==> src/rtl/sc_regbank_pkg.sv <==
// Shared encodings for the point-type register shift bank.
package sc_regbank_pkg;

  localparam int unsigned MODEWIDTH = 2;

  localparam logic [MODEWIDTH-1:0] MODE_HOLD = 2'b00;
  localparam logic [MODEWIDTH-1:0] MODE_ROTL = 2'b01;
  localparam logic [MODEWIDTH-1:0] MODE_ROTR = 2'b10;
  localparam logic [MODEWIDTH-1:0] MODE_SHL  = 2'b11;

  typedef enum logic {
    ST_IDLE  = 1'b0,
    ST_BURST = 1'b1
  } bankState_t;

endpackage

==> src/rtl/sc_tick_prescaler.sv <==
// Auto-step timer: counts 0..period-1 and flags the last count; period 0 disables it.
module sc_tick_prescaler #(
  parameter int unsigned TICKWIDTH = 16
) (
  input  logic                 SC_TickPRESCALER_CLOCK_50,
  input  logic                 SC_TickPRESCALER_RESET_InHigh,
  input  logic                 SC_TickPRESCALER_enable_In,
  input  logic [TICKWIDTH-1:0] SC_TickPRESCALER_period_InBUS,
  output logic                 SC_TickPRESCALER_tick_Out_c
);

  logic [TICKWIDTH-1:0] cntQ;
  logic [TICKWIDTH-1:0] cntNext;
  logic [TICKWIDTH-1:0] lastCnt;
  logic                 periodOn;

  assign periodOn = (SC_TickPRESCALER_period_InBUS != '0);
  assign lastCnt  = SC_TickPRESCALER_period_InBUS - TICKWIDTH'(1);

  // A shrunk period leaves cnt above the new last count; >= forces a wrap without a tick.
  always_comb begin
    cntNext                     = cntQ;
    SC_TickPRESCALER_tick_Out_c = 1'b0;
    if (SC_TickPRESCALER_enable_In) begin
      if (!periodOn) begin
        cntNext = '0;
      end else if (cntQ >= lastCnt) begin
        cntNext                     = '0;
        SC_TickPRESCALER_tick_Out_c = (cntQ == lastCnt);
      end else begin
        cntNext = cntQ + TICKWIDTH'(1);
      end
    end
  end

  always_ff @(posedge SC_TickPRESCALER_CLOCK_50) begin
    if (SC_TickPRESCALER_RESET_InHigh) cntQ <= '0;
    else                               cntQ <= cntNext;
  end

endmodule

==> src/rtl/sc_reg_shiftbank.sv <==
// Bank of ROWS point-type registers with clear, addressed load, burst load and
// rotate/shift stepping (manual or timer-driven).
module sc_reg_shiftbank
  import sc_regbank_pkg::*;
#(
  parameter int unsigned          DATAWIDTH  = 8,
  parameter int unsigned          ROWS       = 4,
  parameter int unsigned          ADDRWIDTH  = 2,
  parameter int unsigned          TICKWIDTH  = 16,
  parameter logic [DATAWIDTH-1:0] INIT_VALUE = DATAWIDTH'(8'h00)
) (
  input  logic                      SC_RegSHIFTBANK_CLOCK_50,
  input  logic                      SC_RegSHIFTBANK_RESET_InHigh,
  input  logic                      SC_RegSHIFTBANK_clear_InLow,
  input  logic                      SC_RegSHIFTBANK_load_InLow,
  input  logic [ADDRWIDTH-1:0]      SC_RegSHIFTBANK_loadaddr_InBUS,
  input  logic [DATAWIDTH-1:0]      SC_RegSHIFTBANK_loaddata_InBUS,
  input  logic [MODEWIDTH-1:0]      SC_RegSHIFTBANK_mode_In,
  input  logic                      SC_RegSHIFTBANK_fill_In,
  input  logic                      SC_RegSHIFTBANK_step_In,
  input  logic [TICKWIDTH-1:0]      SC_RegSHIFTBANK_period_InBUS,
  input  logic                      SC_RegSHIFTBANK_bstart_In,
  input  logic                      SC_RegSHIFTBANK_bvalid_In,
  input  logic [DATAWIDTH-1:0]      SC_RegSHIFTBANK_bdata_InBUS,
  output logic                      SC_RegSHIFTBANK_bready_Out,
  output logic                      SC_RegSHIFTBANK_busy_Out,
  output logic                      SC_RegSHIFTBANK_stepped_Out,
  output logic [ROWS*DATAWIDTH-1:0] SC_RegSHIFTBANK_data_OutBUS
);

  localparam logic [ADDRWIDTH-1:0] LASTROW = ADDRWIDTH'(ROWS - 1);

  bankState_t           stateQ, stateNext;
  logic [ADDRWIDTH-1:0] ptrQ, ptrNext;
  logic                 busyQ;
  logic                 steppedQ;
  logic                 burstWr;
  logic                 clearAct;
  logic                 loadReq;
  logic                 autoTick;
  logic                 stepEvt;

  assign clearAct = ~SC_RegSHIFTBANK_clear_InLow;
  assign loadReq  = ~SC_RegSHIFTBANK_load_InLow && (stateQ == ST_IDLE);

  // A step only counts when it actually alters rows and nothing higher-priority wins.
  assign stepEvt = (SC_RegSHIFTBANK_step_In || autoTick) && (stateQ == ST_IDLE) &&
                   !clearAct && !loadReq && (SC_RegSHIFTBANK_mode_In != MODE_HOLD);

  sc_tick_prescaler #(.TICKWIDTH(TICKWIDTH)) u_tick (
    .SC_TickPRESCALER_CLOCK_50     (SC_RegSHIFTBANK_CLOCK_50),
    .SC_TickPRESCALER_RESET_InHigh (SC_RegSHIFTBANK_RESET_InHigh),
    .SC_TickPRESCALER_enable_In    (stateQ == ST_IDLE),
    .SC_TickPRESCALER_period_InBUS (SC_RegSHIFTBANK_period_InBUS),
    .SC_TickPRESCALER_tick_Out_c   (autoTick)
  );

  // Burst FSM next-state; clear aborts any burst in progress.
  always_comb begin
    stateNext = stateQ;
    ptrNext   = ptrQ;
    burstWr   = 1'b0;
    if (clearAct) begin
      stateNext = ST_IDLE;
      ptrNext   = '0;
    end else begin
      case (stateQ)
        ST_IDLE: begin
          if (SC_RegSHIFTBANK_bstart_In) begin
            stateNext = ST_BURST;
            ptrNext   = '0;
          end
        end
        ST_BURST: begin
          if (SC_RegSHIFTBANK_bvalid_In) begin
            burstWr = 1'b1;
            if (ptrQ == LASTROW) begin
              stateNext = ST_IDLE;
              ptrNext   = '0;
            end else begin
              ptrNext = ptrQ + ADDRWIDTH'(1);
            end
          end
        end
      endcase
    end
  end

  always_ff @(posedge SC_RegSHIFTBANK_CLOCK_50) begin
    if (SC_RegSHIFTBANK_RESET_InHigh) begin
      stateQ   <= ST_IDLE;
      ptrQ     <= '0;
      busyQ    <= 1'b0;
      steppedQ <= 1'b0;
    end else begin
      stateQ   <= stateNext;
      ptrQ     <= ptrNext;
      busyQ    <= (stateNext == ST_BURST);
      steppedQ <= stepEvt;
    end
  end

  assign SC_RegSHIFTBANK_bready_Out  = busyQ;
  assign SC_RegSHIFTBANK_busy_Out    = busyQ;
  assign SC_RegSHIFTBANK_stepped_Out = steppedQ;

  for (genvar r = 0; r < ROWS; r++) begin : g_row
    logic [DATAWIDTH-1:0] rowQ;
    logic [DATAWIDTH-1:0] rowNext;
    logic [DATAWIDTH-1:0] shifted;

    always_comb begin
      shifted = rowQ;
      case (SC_RegSHIFTBANK_mode_In)
        MODE_ROTL: shifted = {rowQ[DATAWIDTH-2:0], rowQ[DATAWIDTH-1]};
        MODE_ROTR: shifted = {rowQ[0], rowQ[DATAWIDTH-1:1]};
        MODE_SHL:  shifted = {rowQ[DATAWIDTH-2:0], SC_RegSHIFTBANK_fill_In};
        default:   shifted = rowQ;
      endcase

      rowNext = rowQ;
      if (clearAct)
        rowNext = INIT_VALUE;
      else if (burstWr && (ptrQ == ADDRWIDTH'(r)))
        rowNext = SC_RegSHIFTBANK_bdata_InBUS;
      else if (loadReq && (SC_RegSHIFTBANK_loadaddr_InBUS == ADDRWIDTH'(r)))
        rowNext = SC_RegSHIFTBANK_loaddata_InBUS;
      else if (stepEvt)
        rowNext = shifted;
    end

    always_ff @(posedge SC_RegSHIFTBANK_CLOCK_50) begin
      if (SC_RegSHIFTBANK_RESET_InHigh) rowQ <= '0;
      else                              rowQ <= rowNext;
    end

    assign SC_RegSHIFTBANK_data_OutBUS[r*DATAWIDTH +: DATAWIDTH] = rowQ;
  end

endmodule

==> config.mk <==
export PLATFORM = ihp-sg13g2
export DESIGN_NAME = sc_reg_shiftbank
export DESIGN_NICKNAME = d
export VERILOG_FILES = /design/src/rtl/sc_regbank_pkg.sv /design/src/rtl/sc_tick_prescaler.sv /design/src/rtl/sc_reg_shiftbank.sv
export SDC_FILE = /design/constraint.sdc
export NUM_CORES = 1
export LEC_CHECK = 0
export BUFFER_PORTS_ARGS = -buffer_cell sg13g2_buf_2
export CAP_MARGIN = 5
export CORE_MARGIN = 20
export CORE_UTILIZATION = 45
export CTS_CLUSTER_SIZE = 8
export DETAILED_ROUTE_END_ITERATION = 8
export MAX_ROUTING_LAYER = Metal4
export PLACE_DENSITY_LB_ADDON = 0.08
export SYNTH_ARGS = -nofsm -noshare
export SYNTH_HDL_FRONTEND = slang
export SYNTH_SLANG_ARGS = --single-unit
==> constraint.sdc <==
create_clock -name SC_RegSHIFTBANK_CLOCK_50 -period 1.65 [get_ports SC_RegSHIFTBANK_CLOCK_50]
set_input_delay 0.0825 -clock SC_RegSHIFTBANK_CLOCK_50 [delete_from_list [all_inputs] [get_ports SC_RegSHIFTBANK_CLOCK_50]]
set_output_delay 0.0825 -clock SC_RegSHIFTBANK_CLOCK_50 [all_outputs]
set_load 0.01 [all_outputs]
==> results by group, run 1 <==
Logic synthesis
  • XOR/XNOR share of the synthesized area: 5.09%
  • Cell Area, Synth: slightly above 0.008 mm^2
  • Seq/Total Area, Yosys: roughly 31%
  • #FFs+latches synth: 52
  • Simple-gate share of the synthesized area: 37.1%
  • Dominant combinational cell family by area after synthesis: simple AND/OR/NAND/NOR gates
  • Cell count after synthesis: 601
  • Post-synth top area cell: dfrbpq_1
  • Synth warn: 1
  • Compound-gate portion of the synthesized area: 16.1%
  • Main area contributors after synthesis: dfrbpq_1, a221oi_1, nor3_1
  • Syn Area/Cell: 13.7 um^2
  • Count of different cell masters after synthesis: 37
  • Mux contribution to synthesized area: 2.44%
  • Post-synth top area share: 30.8%

Floorplan
  • Core ar.: 0.0178 mm^2
  • Die area: 0.0308 mm^2
  • Starting density of the core: 46.3%
  • Chip height: between 150 and 200 um
  • Well-Tap Cells: 0
  • # rows: 35
  • Die W: 176 um
  • Top Ports: 79

Global routing
  • First-pass GRT wire length: 32.2 mm
  • Total Routing Usage GR: 12.6%
  • Initial antenna violation count: 0
  • Pin count of the biggest net entering global routing: 9
  • Vias in the first global route: 4,868
  • GR Overflow Total: 0

STA
  • Setup TNS: -0.0438 ns
  • RSZ-0062 raised after global routing: true
  • Final number of setup-violating endpoints: 4
  • Final hold violation count: 0
  • Fin crit share: 101%
  • Max-fanout violation count: 0
  • Slew HR: between 70% and 80%
  • Minimum clock period: 1.67 ns
  • FMAX: 599 MHz
  • Final Skew: around 0.0084 ns
  • Worst Tran Pin Value: 0.555 ns
  • Slew Limit Fails: 0
  • Final WS setup: -0.0193 ns

Drt
  • Routed wire per std cell: about 26 um
  • Metal3 WL: 9.44 mm
  • Wire length on Metal2: 10.6 mm
  • Metal4 Wirelength: between 1 and 1.5 mm
  • DR vias/cell: 6.18
  • Antenna viol nets, final: 0
  • Initial DRC count: 260
  • Top layer in use: Metal4
  • Vias post-DR: 5,046
  • DRC Markers: 0
  • TritonRoute pass-1 iters: 4
  • Routed WL: 21.1 mm

Clock tree
  • Worst-path clk slew: 0.05 ns
  • CTS root buf: buf_4
  • TritonCTS clock tree: done
  • Clock tree buffer depth: 2
  • Worst skew pair latency: 0.24 ns
  • CTS H-tree lvls: 3
  • Num CTS Buffers: 9
  • Clk sinks: 52

Final layout
  • Multi-input gate area: ~0.0051 mm^2
  • Layout Nets: approximately 860
  • Share of layout cells above drive strength 1: 19.7%
  • Most common cell after layout, fill and taps aside: buf_1
  • Commonest cells after routing, fill and taps aside: buf_1, buf_2, nor2_1
  • Register Area: about 0.0026 mm^2
  • Fill count: ~1,100
  • Area grow syn2layout: 23.2%
  • Diodes inserted: 0

Pwr
  • Power Dens Cells: 270 mW/mm^2
  • Pwr Total: between 2 and 3 mW
  • Leakage power: 520 nW
  • VDD IR max: 2.84 mV

Setup path
  • CP max FO: 8
  • WS Path Type: reg2reg
  • Critical Path AT: between 1.5 and 2 ns
  • CP Data Required Time: 1.77 ns
  • Critical Path Start Type: register
  • Endpoint type of the worst setup path: register

Outcome
  • Status: finished, violations left
  • Failing checks: setup timing

Place
  • Final HPWL DP: 16.5 mm
  • DP Worst Slack: -0.285 ns
  • Port bufs: just under 80
  • GPL Wtd Cong: roughly 0.65

Job
  • Max Cap Viol: 0

Worst hold path
  • Hold/Removal Path Class: in2reg
[logic make-up after synthesis]
| family | Yosys count |
|---|---|
| mux | 11 |
| compound gates | 119 |
| flops | 52 |
| other cells | 1 |
| buf+inv | 73 |
| xor+xnor | 29 |
| simple gates | 316 |
[what timing repair did]
item / CTS / global route
hold buffers: 0 / 1
pin swaps: 5 / 21
setup buffers: 3 / 11
endpoints found under the hold margin: 0 / 1
endpoints found under the setup margin: 33 / 48
resized for setup: 7 / 11
[cell usage after synthesis]
master / count
nor3_1: 60
nor2_1: 57
dfrbpq_1: 52
a221oi_1: 42
a21oi_1: 38
nand2_1: 38
buf_1: 35
o21ai_1: 30
nor3_2: 28
and2_1: 25
nand2b_1: 23
nor2b_1: 22
xnor2_1: 19
nand3_1: 18
inv_1: 15
buf_4: 10
mux2_1: 10
xor2_1: 10
buf_2: 7
nand4_1: 7
buf_8: 6
or3_1: 6
a22oi_1: 5
nand3b_1: 5
nor4_1: 5
or2_1: 5
a21o_1: 4
nor4_2: 4
or4_1: 4
and3_1: 2
and4_1: 2
nand2_2: 2
mux2_2: 1
or2_2: 1
or3_2: 1
or4_2: 1
tiehi: 1
[power breakdown]
part           switching (mW)  internal [mW]  total, mW
sequential             0.0259           1.74       1.77
combinational           0.269          0.199      0.467
clock                   0.306          0.209      0.515
[layer usage]
layer,vias to the layer above,GRT usage [%]
Metal5,-,-
Metal4,0,0.132
Metal3,172,14.3
Metal2,2312,22.9
Metal1,2562,-
[registers in the layout, indices dropped and copies added, names as in the netlist]
name	flops
g_row.rowQ	32
ptrQ	2
u_tick.cntQ	16
SC_RegSHIFTBANK_stepped_Out	1
SC_RegSHIFTBANK_bready_Out	1
[final cells by class]
| class | instances | share of cell area (%) |
|---|---|---|
| Multi-Input combinational cell | 475 | 50.1 |
| Sequential cell | 52 | 25.1 |
| Timing Repair Buffer | 210 | 18.8 |
| Tie cell | 52 | 3.71 |
| Clock buffer | 9 | 1.28 |
| Inverter | 15 | 0.802 |
| Clock inverter | 4 | 0.214 |
[stage by stage]
stage	cells	hold WS, ns	cell area, um^2	util, %
finish	817	0.0448	10200	57.1
global route	817	0.0346	10200	57.1
CTS	807	0.0130	10000	56.0
detailed placement	791	0.268	9790	54.8
global placement	791	0.267	9790	54.8
floorplan	652	0.138	8680	-
[final timing paths]
path / from / end / slack [ns] / cells after the start
worst max register to register: u_tick.cntQ[4] / g_row[0].rowQ[7] / -0.02 / 9
worst min-delay path: SC_RegSHIFTBANK_bstart_In / ptrQ[0] / 0.04 / 4
worst max-delay path: u_tick.cntQ[4] / g_row[0].rowQ[7] / -0.02 / 9
worst min register to register: g_row[0].rowQ[0] / g_row[0].rowQ[0] / 0.35 / 2
[critical path, stage by stage, from the launching register on]
cell and delay [ns]:
dfrbpq_2 0.20, xnor2_1 0.12, mux2_2 0.17, a22oi_1 0.08, nor4_2 0.11, nand4_1 0.15
or4_2 0.33, buf_8 0.12, a221oi_1 0.19, nor3_2 0.06
Note: power is estimated with default switching activity, not from simulation.
==> run 2: changes to the inputs <==
--- a/config.mk
+++ b/config.mk
@@ -5,7 +5,7 @@
 export SDC_FILE = /design/constraint.sdc
 export NUM_CORES = 1
 export LEC_CHECK = 0
-export BUFFER_PORTS_ARGS = -buffer_cell sg13g2_buf_2
+export BUFFER_PORTS_ARGS = -buffer_cell sg13g2_buf_1
 export CAP_MARGIN = 5
 export CORE_MARGIN = 20
 export CORE_UTILIZATION = 45
@@ -13,6 +13,7 @@
 export DETAILED_ROUTE_END_ITERATION = 8
 export MAX_ROUTING_LAYER = Metal4
 export PLACE_DENSITY_LB_ADDON = 0.08
+export REMOVE_ABC_BUFFERS = 1
 export SYNTH_ARGS = -nofsm -noshare
 export SYNTH_HDL_FRONTEND = slang
 export SYNTH_SLANG_ARGS = --single-unit
==> run 2 against run 1 <==
Net effect: the run still ends with setup timing unresolved; clock skew rose by 0.0018 ns; die area did not move; critical path depth rose by 1; register-to-register slack got worse by 0.03 ns; worst hold slack improved by 0.038 ns; fmax fell by 1.5%; clock-buffer cell count did not move; via count fell by 5.1%; combinational power fell by 7.1%; first-iteration DRC count rose by 23%; sequential power barely moved; global-route usage fell by 0.28 points; largest power group unchanged.
==> results by group, run 2 (synthesis gave the netlist of run 1 again) <==
Setup path
  • Critical Path Start Type: register
  • WS Path Type: reg2reg
  • Critical Path AT: between 1.5 and 2 ns
  • Worst-path cell chain: xnor2_1 > mux2_2 > a22oi_1 > nor4_2 > nand4_1 > or4_2 > buf_8 > buf_16 > a221oi_1 > nor3_2
  • CP peak stage delay: 0.25 ns
  • Endpoint type of the worst setup path: register
  • CP max FO: 7
  • CP Data Required Time: 1.77 ns
  • Slowest CP cell: or4_2

Final layout
  • Share of layout cells above drive strength 1: 10.3%
  • Fill count: 1,063
  • Non-Filler Instances: 803
  • Layout Nets: between 800 and 900
  • Final core area utilization: approximately 56%
  • Most common cell after layout, fill and taps aside: buf_1
  • Diodes inserted: 0
  • Commonest cells after routing, fill and taps aside: buf_1, nor3_1, nor2_1
  • Max reg flops: 32
  • Biggest regs: g_row.rowQ: 32 flops, u_tick.cntQ: 16 flops, ptrQ: 2 flops
  • Cell area after layout: 0.00997 mm^2
  • Area grow syn2layout: 20.6%
  • Top reg by flops: g_row.rowQ

Place
  • Final HPWL DP: 16.1 mm
  • Cell area after placement: 0.00952 mm^2
  • GPL Wtd Cong: around 0.64
  • # placed instances: 784
  • Port bufs: 78

Clock tree
  • Hold-fix buffers, CTS: 0
  • Num CTS Buffers: 9
  • Worst skew pair latency: between 0.2 and 0.25 ns
  • Clk sinks: 52
  • CTS root buf: buf_4
  • Clock tree buffer depth: 2
  • TritonCTS clock tree: done
  • CTS H-tree lvls: 3
  • Worst-path clk slew: approximately 0.060 ns

Pwr
  • VDD IR max: 5.03 mV
  • Leakage power: 529 nW
  • Power Dens Cells: ~270 mW/mm^2

Drt
  • DRC Markers: 0
  • Routed WL: 20.1 mm
  • TritonRoute pass-1 iters: 4
  • Routed wire per std cell: approximately 25 um
  • Top layer in use: Metal4
  • Wire length on Metal2: about 10 mm
  • Initial DRC count: 319
  • DR vias/cell: slightly below 6
  • Antenna viol nets, final: 0
  • Vias post-DR: 4,791
  • Metal3 WL: 9.20 mm
  • Metal4 Wirelength: around 630 um

Global routing
  • Pin count of the biggest net entering global routing: 9
  • Vias in the first global route: 4,762
  • First-pass GRT wire length: 31.4 mm
  • Initial antenna violation count: 0
  • Total Routing Usage GR: 12.3%
  • GR Overflow Total: 0

STA
  • Slew Limit Fails: 0
  • Fin crit share: 103%
  • FMAX: 590 MHz
  • RSZ-0062 raised after global routing: true
  • Final hold violation count: 0
  • Final number of setup-violating endpoints: 26
  • Final Skew: 0.0102 ns
  • Final WS setup: -0.0449 ns
  • Setup TNS: -0.441 ns
  • Minimum clock period: 1.69 ns
  • Hold slack: slightly above 0.08 ns
  • Slew HR: 80.8%
  • Max-fanout violation count: 0
  • Worst Tran Pin Value: 0.481 ns

Floorplan
  • # rows: 35
  • Die area: 0.0308 mm^2
  • Top Ports: 79
  • Die W: approximately 180 um
  • Well-Tap Cells: 0
  • Starting density of the core: 46.3%
  • Core ar.: 0.0178 mm^2
  • Chip height: 176 um

Outcome
  • Status: finished, violations left
  • Failing checks: setup timing

Job
  • Max Cap Viol: 0

Worst hold path
  • Hold/Removal Path Class: in2reg
==> run 2: final timing paths <==
path                                                    from                     endpoint  slack [ns]  depth (start not counted)
worst max-delay path                          u_tick.cntQ[4]             g_row[2].rowQ[3]       -0.04                         10
worst max register to register                u_tick.cntQ[4]             g_row[2].rowQ[3]       -0.04                         10
worst min-delay path            SC_RegSHIFTBANK_RESET_InHigh  SC_RegSHIFTBANK_stepped_Out        0.08                          2
worst min register to register              g_row[3].rowQ[0]             g_row[3].rowQ[0]        0.32                          2
==> run 2: area by class of cell <==
| type | count | area [um^2] | share of cell area, % |
|---|---|---|---|
| Sequential cell | 52 | 2550 | 25.6 |
| Tie cell | 52 | 377 | 3.79 |
| Clock buffer | 9 | 131 | 1.31 |
| Timing Repair Buffer | 196 | 1740 | 17.5 |
| Inverter | 15 | 81.6 | 0.819 |
| Multi-Input combinational cell | 475 | 5060 | 50.8 |
| Clock inverter | 4 | 21.8 | 0.218 |
==> run 2: power breakdown <==
group	internal (mW)	switching, mW
registers	1.74	0.0270
logic	0.173	0.261
clock network	0.209	0.295
==> run 2: timing repair <==
action / in CTS / in global routing
setup buffers: 2 / 5
pin swaps: 17 / 22
resized for setup: 9 / 16
setup endpoints to repair: 30 / 49
==> run 2: worst max-delay path, delay by kind of cell, from the launching register on <==
family	cells	cell delay, ns
AND/OR/NAND/NOR	4	0.62
multiplexers	1	0.16
buffers and inverters	2	0.19
flip-flops	1	0.21
AO/OA/AOI/OAI	2	0.28
XOR/XNOR	1	0.12
==> run 2: per-layer routing <==
metal,GRT usage [%],up-vias
Metal3,14.4,122
Metal5,-,-
Metal1,-,2533
Metal4,0.206,0
Metal2,21.7,2136
==> run 2: per-stage QoR <==
stage / power (mW) / worst slack, ns
after global placement: 2.21 / -0.190
after global routing: 2.83 / -0.164
after detailed placement: 2.22 / -0.231
after floorplan: 2.04 / -0.462
after CTS: 2.72 / -0.0527
final: 2.71 / -0.0449
==> run 3: changes to the inputs <==
==> constraint.sdc (replaced) <==
create_clock -name SC_RegSHIFTBANK_CLOCK_50 -period 1.4 [get_ports SC_RegSHIFTBANK_CLOCK_50]
set_input_delay 0.07 -clock SC_RegSHIFTBANK_CLOCK_50 [delete_from_list [all_inputs] [get_ports SC_RegSHIFTBANK_CLOCK_50]]
set_output_delay 0.07 -clock SC_RegSHIFTBANK_CLOCK_50 [all_outputs]
set_load 0.01 [all_outputs]
==> run 3 against run 2 <==
Net effect: the flow still finishes with violations (setup timing); wire length rose by 2.6%; worst setup slack got worse by 0.25 ns; final cell count rose by 6.2%; power rose by 19%; clock skew barely moved; clock-buffer cell count did not move; first-iteration DRC count fell by 9.7%; worst hold slack got worse by 0.0089 ns; fmax barely moved; core utilization rose by 2.8 points; sequential cell count did not move; critical endpoint unchanged; largest cell class unchanged.
==> results by group, run 3 (synthesis gave the netlist of run 1 again) <==
Setup path
  • Endpoint type of the worst setup path: register
  • Worst-path cell chain: buf_2 > nor2b_2 > xnor2_1 > and2_1 > nor4_2 > nand4_1 > or4_2 > buf_8 > buf_8 > a221oi_1 > nor3_2
  • CP Data Required Time: 1.52 ns
  • WS Path Type: reg2reg
  • CP peak stage delay: 0.25 ns
  • Most used cell, CP: buf_8
  • Critical Path AT: about 1.8 ns
  • CP Buf/Inv Count: 3
  • Critical Path Start Type: register
  • CP max FO: 6
  • Slowest CP cell: or4_2
  • Delay-heaviest family, CP: simple AND/OR/NAND/NOR gates

STA
  • Hold slack: between 0.07 and 0.08 ns
  • Worst Tran Pin Value: 0.508 ns
  • RSZ-0062 raised after global routing: true
  • Max-fanout violation count: 0
  • Final hold violation count: 0
  • Minimum clock period: 1.69 ns
  • Fin crit share: 121%
  • Final number of setup-violating endpoints: 49
  • Slew HR: 79.7%
  • Final WS setup: -0.294 ns
  • FMAX: 590 MHz
  • Final Skew: 0.0107 ns
  • Slew Limit Fails: 0

Pwr
  • Power Dens Cells: between 300 and 400 mW/mm^2
  • Switching Power: 0.689 mW
  • Pwr Total: 3.22 mW
  • Sequential power share: 64.7%
  • VDD IR max: 2.17 mV
  • Switch share: 21.4%
  • Clock Power Share: 18.3%
  • Combinational Power Share: about 17%
  • Leakage power: 504 nW
  • Internal power: 2.53 mW

Final layout
  • Final core area utilization: between 50% and 60%
  • Max reg flops: 32
  • Biggest regs: g_row.rowQ: 32 flops, u_tick.cntQ: 16 flops, ptrQ: 2 flops
  • Area grow syn2layout: 26.6%
  • Most common cell after layout, fill and taps aside: buf_1
  • Share of layout cells above drive strength 1: 11.5%
  • Top reg by flops: g_row.rowQ
  • Cell area after layout: 0.0105 mm^2
  • Diodes inserted: 0
  • Fill count: 1,045
  • Commonest cells after routing, fill and taps aside: buf_1, nor3_1, nor2_1
  • Layout Nets: 895

Drt
  • DRC Markers: 0
  • Initial DRC count: 288
  • Routed WL: between 20 and 25 mm
  • TritonRoute pass-1 iters: 5
  • Vias post-DR: 4,943
  • Metal3 WL: 9.42 mm
  • Metal4 Wirelength: approximately 840 um
  • Wire length on Metal2: 10.4 mm
  • Antenna viol nets, final: 0
  • DR vias/cell: ~5.8
  • Routed wire per std cell: 24.2 um

Floorplan
  • Die W: 176 um
  • Core ar.: 0.0178 mm^2
  • Chip height: 176 um
  • Well-Tap Cells: 0
  • Die area: 0.0308 mm^2
  • # rows: 35
  • Starting density of the core: 46.3%
  • Top Ports: 79

Clock tree
  • CTS root buf: buf_4
  • Worst-path clk slew: 0.05 ns
  • TritonCTS clock tree: done
  • Worst skew pair latency: between 0.2 and 0.25 ns
  • Num CTS Buffers: 9
  • Clock tree buffer depth: 2
  • CTS H-tree lvls: 3
  • Clk sinks: 52

Place
  • Final HPWL DP: 16.5 mm
  • GPL Wtd Cong: about 0.65
  • Port bufs: 78
  • Cell area after placement: 0.00991 mm^2

Global routing
  • Initial antenna violation count: 0
  • Vias in the first global route: 5,099
  • GR Overflow Total: 0
  • Pin count of the biggest net entering global routing: 9
  • Total Routing Usage GR: about 13%
  • First-pass GRT wire length: 32.6 mm

Job
  • Max Cap Viol: 0

Outcome
  • Status: finished, violations left
  • Failing checks: setup timing

Worst hold path
  • Hold/Removal Path Class: in2reg
run 3: what timing repair did:
action,in CTS,in global routing
gates resized for setup,32,3
setup endpoints to repair,49,49
hold buffers,0,0
setup buffers,15,2
pin swaps,36,17
run 3: path summary, 6_finish.rpt:
| path | start | end | slack, ns | cells past startpoint |
|---|---|---|---|---|
| max | u_tick.cntQ[4] | g_row[2].rowQ[3] | -0.29 | 11 |
| min | SC_RegSHIFTBANK_RESET_InHigh | SC_RegSHIFTBANK_stepped_Out | 0.07 | 2 |
| max reg2reg | u_tick.cntQ[4] | g_row[2].rowQ[3] | -0.29 | 11 |
| min reg2reg | g_row[3].rowQ[0] | g_row[3].rowQ[0] | 0.34 | 2 |
run 3: through the flow:
step                      std cells  setup slack [ns]  TNS (ns)
after global placement          831            -0.493    -22.31
after CTS                       852            -0.295    -10.87
after floorplan                 594            -0.700    -27.43
after global routing            853            -0.412    -16.72
after detailed placement        831            -0.534    -23.60
final                           853            -0.294    -10.49
run 3: cell type report:
| cell class | instances | area [um^2] | share of cell area, % |
|---|---|---|---|
| tie cells | 52 | 377 | 3.61 |
| clock inverters | 4 | 21.8 | 0.208 |
| repair buffers | 246 | 2230 | 21.3 |
| inverters | 15 | 81.6 | 0.781 |
| clock buffers | 9 | 131 | 1.25 |
| multi-input cells | 475 | 5070 | 48.5 |
| flip-flops and latches | 52 | 2550 | 24.4 |
run 3: per-layer routing:
layer   vias up  share of wire, %  track usage [%]
Metal3      145                46             14.8
Metal2     2167                50             22.2
Metal4        0               4.1           0.0736
Metal5        -                 0                -
Metal1     2631                 -                -
run 3: power by group through the flow:
stage | sequential, mW | combinational [mW] | clock (mW)
2_1_floorplan | 2.11 | 0.289 | 0
4_1_cts | 2.08 | 0.542 | 0.618
6_report | 2.08 | 0.548 | 0.589
3_3_place_gp | 2.11 | 0.518 | 0
5_1_grt | 2.08 | 0.607 | 0.669
3_5_place_dp | 2.11 | 0.526 | 0
